===== src/rtl/alu_uart_ctrl.sv =====
// Byte-framed ALU controller: collects operand A, operand B and an opcode from a
// receiver, drives an external ALU, and hands the result to a transmitter.
module alu_uart_ctrl #(
  parameter int SIZEDATA = 8,
  parameter int SIZEOP   = 6,
  parameter int TIMEOUT  = 1000
) (
  input  logic                CLK,
  input  logic                RESET,
  input  logic [SIZEDATA-1:0] RX_DATA,
  input  logic                RX_VALID,
  input  logic [SIZEDATA-1:0] ALU_RESULT,
  output logic [SIZEDATA-1:0] ALU_A,
  output logic [SIZEDATA-1:0] ALU_B,
  output logic [SIZEOP-1:0]   ALU_OP,
  output logic [SIZEDATA-1:0] TX_DATA,
  output logic                TX_START,
  input  logic                TX_DONE,
  output logic                BUSY,
  output logic                ERROR,
  output logic                DROP
);

  localparam int              CNT_W   = (TIMEOUT > 2) ? $clog2(TIMEOUT) : 1;
  localparam logic [CNT_W-1:0] CNT_MAX = CNT_W'(TIMEOUT - 1);

  typedef enum logic [2:0] {
    WAIT_A,
    WAIT_B,
    WAIT_OP,
    EXEC,
    SEND,
    WAIT_TX
  } state_t;

  state_t            state, state_next;
  logic [CNT_W-1:0]  idle_cnt;
  logic [SIZEOP-1:0] rx_op;
  logic              op_legal;
  logic              timed_out;

  assign rx_op     = RX_DATA[SIZEOP-1:0];
  assign timed_out = (idle_cnt == CNT_MAX) && !RX_VALID;

  always_comb begin
    op_legal = 1'b0;
    case (rx_op)
      SIZEOP'('h20), SIZEOP'('h22), SIZEOP'('h24), SIZEOP'('h25),
      SIZEOP'('h26), SIZEOP'('h27), SIZEOP'('h02), SIZEOP'('h03): op_legal = 1'b1;
      default: ;
    endcase
  end

  always_ff @(posedge CLK) begin
    if (!RESET) state <= WAIT_A;
    else        state <= state_next;
  end

  // NOTE: every output of a combinational block gets a default first, so no path leaves it unassigned and no latch is inferred.
  always_comb begin
    state_next = state;
    TX_START   = 1'b0;
    BUSY       = (state != WAIT_A);
    case (state)
      WAIT_A:  if (RX_VALID) state_next = WAIT_B;
      WAIT_B: begin
        if (RX_VALID)       state_next = WAIT_OP;
        else if (timed_out) state_next = WAIT_A;
      end
      WAIT_OP: begin
        if (RX_VALID)       state_next = op_legal ? EXEC : WAIT_A;
        else if (timed_out) state_next = WAIT_A;
      end
      EXEC:    state_next = SEND;
      SEND: begin
        TX_START   = 1'b1;
        state_next = WAIT_TX;
      end
      WAIT_TX: if (TX_DONE) state_next = WAIT_A;
      default: state_next = WAIT_A;
    endcase
  end

  // NOTE: registered state uses non-blocking assignments so every flop samples pre-edge values regardless of statement order.
  always_ff @(posedge CLK) begin
    if (!RESET) begin
      ALU_A    <= '0;
      ALU_B    <= '0;
      ALU_OP   <= SIZEOP'('h20);
      TX_DATA  <= '0;
      ERROR    <= 1'b0;
      DROP     <= 1'b0;
      idle_cnt <= '0;
    end else begin
      DROP <= RX_VALID && (state == EXEC || state == SEND || state == WAIT_TX);
      case (state)
        WAIT_A: begin
          idle_cnt <= '0;
          if (RX_VALID) begin
            ALU_A <= RX_DATA;
            ERROR <= 1'b0;
          end
        end
        WAIT_B: begin
          if (RX_VALID) begin
            ALU_B    <= RX_DATA;
            idle_cnt <= '0;
          end else if (timed_out) begin
            idle_cnt <= '0;
          end else begin
            idle_cnt <= idle_cnt + 1'b1;
          end
        end
        WAIT_OP: begin
          if (RX_VALID) begin
            idle_cnt <= '0;
            // An illegal opcode aborts the frame but leaves the last good opcode on the ALU.
            if (op_legal) ALU_OP <= rx_op;
            else          ERROR  <= 1'b1;
          end else if (timed_out) begin
            idle_cnt <= '0;
          end else begin
            idle_cnt <= idle_cnt + 1'b1;
          end
        end
        EXEC:    TX_DATA <= ALU_RESULT;
        default: ;
      endcase
    end
  end

endmodule


===== config.mk =====
export PLATFORM = ihp-sg13g2
export DESIGN_NAME = alu_uart_ctrl
export DESIGN_NICKNAME = d
export VERILOG_FILES = /design/src/rtl/alu_uart_ctrl.sv
export SDC_FILE = /design/constraint.sdc
export NUM_CORES = 1
export LEC_CHECK = 0
export BUFFER_PORTS_ARGS = -buffer_cell sg13g2_buf_2
export CAP_MARGIN = 20
export CORE_MARGIN = 20
export CORE_UTILIZATION = 25
export DETAILED_ROUTE_END_ITERATION = 10
export GPL_TIMING_DRIVEN = 0
export SYNTH_ARGS = -nofsm -noshare
export SYNTH_HDL_FRONTEND = slang
export SYNTH_SLANG_ARGS = --single-unit

===== constraint.sdc =====
create_clock -name CLK -period 1.3 [get_ports CLK]
set_input_delay 0.13 -clock CLK [delete_from_list [all_inputs] [get_ports CLK]]
set_output_delay 0.13 -clock CLK [all_outputs]
set_load 0.05 [all_outputs]

Word-level counts from Yosys, hierarchy flattened:

Index checks and enable logic that the tools add are counted.

* bits in registers: 45
* latch bits: 0
* memory bits (writable): 0
* memory bits (read-only): 0
* input bits: 20
* output and inout port bits: 34
* logic and storage cells: 59
* memories: 0

* add/sub/neg operators: 1
* multiply operators: 0
* divide/modulo/power cells: 0
* order comparisons: 0
* eq/ne operators: 18
* shift-type cells: 0
* multiplexer cells: 16
* bitwise logic cells: 0
* reduce and logical (&&, ||, !) cells: 16

Operators with widths (number)
* == test 6 bit, second input constant: 6
* 2-to-1 mux 10 bit: 2
* case mux 10 bit (2 select lines): 1
* case mux 3 bit (6 select lines): 1
* 2-to-1 mux 3 bit: 5
* == test 6 x 2 -> 1 bit, second input constant: 2
* adder 10 x 1 -> 10 bit, second input constant: 1
* == test 10 bit, second input constant: 1
* inequality test 2 bit, second input constant: 4
* OR reduction 8 bit: 1
* == test 3 x 2 -> 1 bit, second input constant: 2
* == test 3 bit, second input constant: 2
* AND reduction 2 bit: 3
* 2-to-1 mux 1 bit: 5
* AND reduction 4 bit: 1
* nonzero test 2 bit: 2
* == test 3 x 1 -> 1 bit, second input constant: 1
* logical NOT 3 bit: 1
* AND reduction 3 bit: 1
* nonzero test 3 bit: 1
* logical AND 1 bit: 2
* logical OR 1 bit: 2
* 2-to-1 mux 2 bit: 1
* case mux 1 bit (2 select lines): 1
* 2 further kinds: 2

Longest topological paths before layout:

Gate-level depths: netlist of the first run.

* depth after elaboration: 6
* mapped depth: 6
* gate-level depth less buffers: 4

Worst setup path after synthesis of the first run:

OpenSTA, ideal clock, no wires.

* kind: reg-to-reg
* start point: register state[1]
* end point: register idle_cnt[3]
* library setup time: 0.119 ns
* arrival time: 0.863 ns
* required time: 1.181 ns
* slack: 0.318 ns
* stages on the path, launching flop included: 6
* buffers on the path: 1
* clock period less this slack: 0.982 ns
* path through: dfrbpq_1 > a21o_1 > buf_2 > nor2_2 > a221oi_1 > and2_1

* longest elaborated chain between the ends: 3
* elaborated cells between the ends (all ways): 6
* classes of those cells: 2 x eq/ne; 1 x mux; 3 x reduce/logical

RTL lines
* from (decl): line 36 `state_t state, state_next;`
* from (signal assigned): line 56 `else state <= state_next;`
* == test 3 x 2 -> 1 bit or == test 3 x 1 -> 1 bit (tied branches): line 96 `case (state)`
* OR reduction 2 bit (no line)
* case mux 10 bit (2 select lines) or nonzero test 2 bit (tied branches)
* to (signal assigned): line 111 `idle_cnt <= idle_cnt + 1'b1;`
* to (signal assigned): line 123 `idle_cnt <= idle_cnt + 1'b1;`
* to (decl): line 37 `logic [CNT_W-1:0] idle_cnt;`

Several ways; a longest one is shown, not always the timed one.
A chain may end at the register's enable or synchronous reset.

Worst setup path after layout of the first run:

* start point: register state[0]
* end point: register ALU_B[6]

* longest elaborated chain between the ends: 2

RTL lines
* == test 3 x 1 -> 1 bit: line 96
* AND reduction 2 bit (no line)
* to (signal assigned): line 88 `ALU_B <= '0;`
* to (signal assigned): line 106 `ALU_B <= RX_DATA;`
* to (decl): line 14 `output logic [SIZEDATA-1:0] ALU_B,`

No other way between the ends.

==> qor.csv, run 1 <==
metric,value,unit
Final Hold Viols,0,
number of remaining DRC errors,0,
boundary pin count,54,
Syn-to-layout area delta,27.3,%
Die Y,166,um
Post-Route WL,8220,um
hold endpoint,TX_DATA[4],
CTS sink cnt,45,
Clock Tree Buf Depth,2,
Synth area leader,dfrbpq_1,
Min-Delay Startpoint,ALU_RESULT[4],
Unique masters post-synth,30,
worst path required time,1410,ps
initial antenna violation count,0,
post-synthesis simple-gate area fraction,0.185,
Slew headroom,0.905,
Antenna Nets Post-Route,0,
Setup crit start kind,flop,
Pwr per Cell Area,562,mW/mm^2
Max VDD drop,0.00666,V
Worst-Margin Slew,239,ps
xor/xnor share of the synthesized area,0.0365,
post-synthesis instance area,0.00398,mm^2
Initial Util,0.262,
Die W,166,um
WS Path Type,reg -> reg,
"top cells by area, synth","dfrbpq_1, a21oi_1, o21ai_1",
TritonCTS clock tree,done,
number of synthesized register bits,45,
drt pass-1 iters,4,
hpwl dp,6570,um
DR iter-0 viols,48,
reg-to-reg startpoint,state[0],
largest net degree at the start of global routing,9,
Mapped Avg Cell Area,17.7,um^2
design area,0.00506,mm^2
Num CTS Buffers,9,
final net count,370,
status,"complete, no violations",
grt ovf,0,
Clock Latency Late Sink,230,ps
largest family of logic cells by synthesized area,simple AND/OR/NAND/NOR gates,
CP arrival,1320,ps
I/O Buffers,52,
DIE AREA,0.0276,mm^2
CP endpoint kind,flop,
Fmax achieved,0.824,GHz
mux share of post-synthesis cell area,0.0365,
Post-Route Setup TNS,0,ps
fin crit period,1210,ps
main flop type after synthesis,dfrbpq_1,
compound-cell area share of the yosys netlist,0.135,
Yosys top cell area share,0.554,
fin crit share,0.933,
Ant. Diodes,0,
"Slew Viols, Final",0,
vias,1857,
gr usage total,0.0416,
max-fanout violation count,0,
placed instance area,0.00487,mm^2
Hold/Removal Path Class,in -> reg,
reg2reg end,ALU_B[6],
leakage power,0.649,uW
clock skew,5.37,ps
DR WL/cell,23.4,um
# setup viols final,0,
Worst-path clk slew,40,ps
H-tree depth,3,
overall power,2850,uW
CTS Hold Bufs,0,
share of cells above drive strength 1,0.231,
std cell rows,32,
R2R Setup Slk,90,ps
number of max-cap violations,0,
sequential share of the synthesized area,0.554,
vias in the first global route,1953,
core footprint,0.0152,mm^2
Synth Warn #,1,
global-route wire length before repair,12800,um
# Taps,0,
reg2reg path depth,9,
RSZ-0062 raised after global routing,false,
WHS Path Cells,3,
GP Congestion,0.539,
Mapped Cells,225,
vias per inst,5.29,
clk root buf,buf_4,
CP max FO,8,
==> power by group <==
part / switching [uW] / internal, uW
combinational: 211 / 126
sequential: 17.1 / 1920
clock: 308 / 261
total: 536 / 2310
==> layout make-up <==
class	instances	area (um^2)
fillers	1029	10100
flip-flops and latches	45	2200
multi-input cells	154	1570
repair buffers	70	615
tie cells	45	327
plain buffers	14	143
clock buffers	9	131
inverters	11	59.9
clock inverters	3	16.3
==> registers in the layout (all words and copies together) (netlist names) <==
| register | flops |
|---|---|
| ALU_B | 8 |
| ALU_OP | 6 |
| TX_DATA | 8 |
| idle_cnt | 10 |
| state | 3 |
| ALU_A | 8 |
| DROP | 1 |
| ERROR | 1 |
==> worst max path at each step <==
stage | from | end | slack (ps) | depth (start not counted)
after global routing | state[0] | TX_DATA[0] | 0.04 | 9
after floorplan | state[1] | idle_cnt[3] | 320 | 5
final | state[0] | ALU_B[6] | 90 | 9
after detailed placement | state[0] | TX_DATA[5] | -50 | 9
after global placement | state[1] | idle_cnt[8] | 100 | 5
after CTS | state[0] | ALU_B[0] | 0.3 | 8
==> what timing repair did <==
action	in CTS	in global routing
endpoints found under the setup margin	11	28
pin swaps	1	2
gates resized for setup	2	4
setup buffers	0	4
==> through the flow <==
stage | utilization | instances | setup WS [ps] | hold WS (ps)
finish | 0.333 | 351 | 87.1 | 69.5
global route | 0.333 | 351 | 0.0424 | 35.8
CTS | 0.330 | 347 | 0.317 | 53.4
detailed placement | 0.320 | 335 | -53.8 | 272
global placement | 0.314 | 321 | 100 | 268
floorplan | - | 269 | 318 | 220
==> layer usage <==
layer	up-vias	wire, um	global-route usage
Metal1	1013	-	-
Metal2	822	4140	0.0963
Metal3	22	4010	0.0726
Metal4	0	67	0
Metal5	-	0	0
==> cells by family (layout without fill, tap and decap cells) <==
family / count (synthesis) / after routing
AOI/OAI and AO/OA: 55 / 55
xor gates and xnor gates: 10 / 10
muxes: 8 / 8
buffers and inverters: 25 / 107
and+or+nand+nor: 81 / 81
DFF: 45 / 45
other: 1 / 45
==> Yosys cell counts, drive strengths merged, types with 2 or more instances <==
library cell / number
or2: 2
inv: 11
nand2: 23
and3: 4
a21oi: 24
a21o: 6
and2: 14
nor2: 9
a221oi: 3
nor3: 4
buf: 14
nand2b: 5
xor2: 6
xnor2: 4
dfrbpq: 45
mux2: 8
nor4: 6
o21ai: 21
nand3: 7
nor2b: 4
==> critical path, cell delays in order, from the launching register on <==
cell and delay [ps]:
dfrbpq_1 220, buf_8 90, buf_2 120, nand2b_1 70, buf_1 90, buf_2 130
nor2_2 120, buf_2 130, nand2_1 60, a21oi_1 60
==> placed cells by master, fill, tap and decap left out <==
master,count
a21o_1,6
a21oi_1,24
a221oi_1,3
a22oi_1,1
and2_1,14
and3_1,4
buf_1,18
buf_2,64
buf_4,9
buf_8,2
dfrbpq_1,45
inv_1,14
mux2_1,8
nand2_1,22
nand2_2,1
nand2b_1,5
nand3_1,7
nand4_1,1
nor2_1,5
nor2_2,4
nor2b_1,4
nor3_1,3
nor3_2,1
nor4_1,6
o21ai_1,21
or2_1,2
or3_1,1
or4_1,1
tiehi,45
xnor2_1,4
xor2_1,6
(Power assumes the default switching activity.)
==> inputs of run 2 (changes only) <==
--- a/config.mk
+++ b/config.mk
@@ -8,9 +8,10 @@
 export BUFFER_PORTS_ARGS = -buffer_cell sg13g2_buf_2
 export CAP_MARGIN = 20
 export CORE_MARGIN = 20
-export CORE_UTILIZATION = 25
+export CORE_UTILIZATION = 49
 export DETAILED_ROUTE_END_ITERATION = 10
 export GPL_TIMING_DRIVEN = 0
+export PLACE_DENSITY = 0.78
 export SYNTH_ARGS = -nofsm -noshare
 export SYNTH_HDL_FRONTEND = slang
 export SYNTH_SLANG_ARGS = --single-unit
==> constraint.sdc (replaced) <==
create_clock -name CLK -period 1 [get_ports CLK]
set_input_delay 0.1 -clock CLK [delete_from_list [all_inputs] [get_ports CLK]]
set_output_delay 0.1 -clock CLK [all_outputs]
set_load 0.05 [all_outputs]
==> qor.csv, run 2 (synthesized netlist as in run 1, its figures left out) <==
metric,value,unit
"commonest non-fill, non-tap cell in the layout",buf_2,
Worst-path clk slew,50,ps
largest net degree at the start of global routing,9,
Fmax achieved,0.974,GHz
Syn-to-layout area delta,41.8,%
overall power,3790,uW
fin crit share,1.03,
Num CTS Buffers,9,
vias per inst,5.31,
DIE AREA,0.0169,mm^2
# Taps,0,
hold endpoint,TX_DATA[3],
reg2reg end,state[0],
CP endpoint kind,flop,
global-route wire length before repair,12800,um
core footprint,0.00780,mm^2
CTS sink cnt,45,
TritonCTS clock tree,done,
leakage power,0.175,uW
max-fanout violation count,0,
DR iter-0 viols,101,
DR WL/cell,23.2,um
grt ovf,0,
Clock Latency Late Sink,230,ps
CP peak stage delay,220,ps
WHS Path Cells,3,
boundary pin count,54,
reg-to-reg startpoint,idle_cnt[6],
setup ws final,-27.1,ps
Worst Hold Slack,36.2,ps
std cell rows,23,
final net count,389,
clock skew,7.23,ps
vias,1965,
"Slew Viols, Final",0,
Pwr per Cell Area,672,mW/mm^2
hpwl dp,6130,um
share of cells above drive strength 1,0.343,
Initial Util,0.510,
gr usage total,0.0678,
Hold/Removal Path Class,in -> reg,
RSZ-0062 raised after global routing,true,
Setup crit start kind,flop,
Setup WS pre-CTS,-399,ps
Die Y,130,um
CP max FO,4,
Min-Delay Startpoint,ALU_RESULT[3],
Max VDD drop,0.00644,V
Die W,130,um
Largest register FFs,10,
CP arrival,1130,ps
initial antenna violation count,0,
Worst path slowest cell,dfrbpq_2,
Post-Route WL,8570,um
WS Path Type,reg -> reg,
GP Congestion,0.510,
"commonest non-fill, non-tap cells in the layout","buf_2, tiehi, dfrbpq_1",
Slew headroom,0.899,
number of max-cap violations,0,
Ant. Diodes,0,
Worst-Margin Slew,254,ps
Antenna Nets Post-Route,0,
worst path required time,1110,ps
number of remaining DRC errors,0,
CTS Hold Bufs,0,
Clock Tree Buf Depth,2,
I/O Buffers,52,
R2R Setup Slk,-30,ps
crit-path cells,nand4_1 > buf_1 > buf_1 > nor4_2 > or4_1 > a21oi_1,
reg2reg path depth,6,
drt pass-1 iters,4,
# setup viols final,12,
status,"finished, violations left",
CP dominant cell by count,buf_1,
fin crit period,1030,ps
vias in the first global route,1966,
Top reg by flops,idle_cnt,
H-tree depth,3,
clk root buf,buf_4,
Final Hold Viols,0,
failing checks,negative setup slack,
-- run 2: critical path, delay by kind of cell (launching register included) --
kind | cells | cell delay (ps)
buf+inv | 2 | 190
flops | 1 | 220
simple gates | 3 | 430
compound gates | 1 | 70
-- run 2: area by class of cell --
cell class                 instances  area (um^2)
buffer                            13          171
clock buffer                       9          131
clock inverter                     3         16.3
fill                             348         2160
inverter                          11         59.9
multi-input combinational        154         1770
sequential                        45         2210
tie                               45          327
timing repair buffer              90          953
-- run 2: per-stage QoR --
| stage | util | std cells | setup TNS (ps) | instance area, um^2 |
|---|---|---|---|---|
| 5_1_grt | 0.723 | 370 | -1010 | 5640 |
| 4_1_cts | 0.679 | 354 | -72.8 | 5300 |
| 3_5_place_dp | 0.624 | 335 | -9280 | 4870 |
| 6_report | 0.723 | 370 | -108 | 5640 |
| 3_3_place_gp | 0.611 | 321 | -1710 | 4770 |
| 2_1_floorplan | - | 269 | 0 | 4300 |
-- run 2: layer usage --
metal,wire [um],up-vias,track usage,share of wire
Metal5,0,-,0,0
Metal4,186,0,0,0.022
Metal3,3340,48,0.0935,0.39
Metal2,5040,869,0.191,0.59
Metal1,-,1048,-,-
-- run 2: how the worst max path moves through the flow --
stage	startpoint	to	slack, ps	cells past startpoint
detailed placement	state[0]	TX_DATA[1]	-400	9
global route	state[0]	idle_cnt[3]	-80	6
CTS	state[0]	idle_cnt[3]	-30	7
finish	idle_cnt[6]	state[0]	-30	6
global placement	state[1]	idle_cnt[9]	-180	5
floorplan	state[1]	idle_cnt[3]	20	5
-- run 2: timing repair --
item	CTS	global route
resized for setup	37	41
setup buffers	8	17
setup endpoints to repair	44	42
hold endpoints to repair	0	0
pin swaps	6	34
-- run 2: report_power, final --
| part | switching, uW | internal, uW | total [uW] |
|---|---|---|---|
| Sequential | 22.6 | 2500 | 2530 |
| Clock | 393 | 340 | 733 |
| Combinational | 304 | 227 | 531 |
| Total | 720 | 3070 | 3790 |
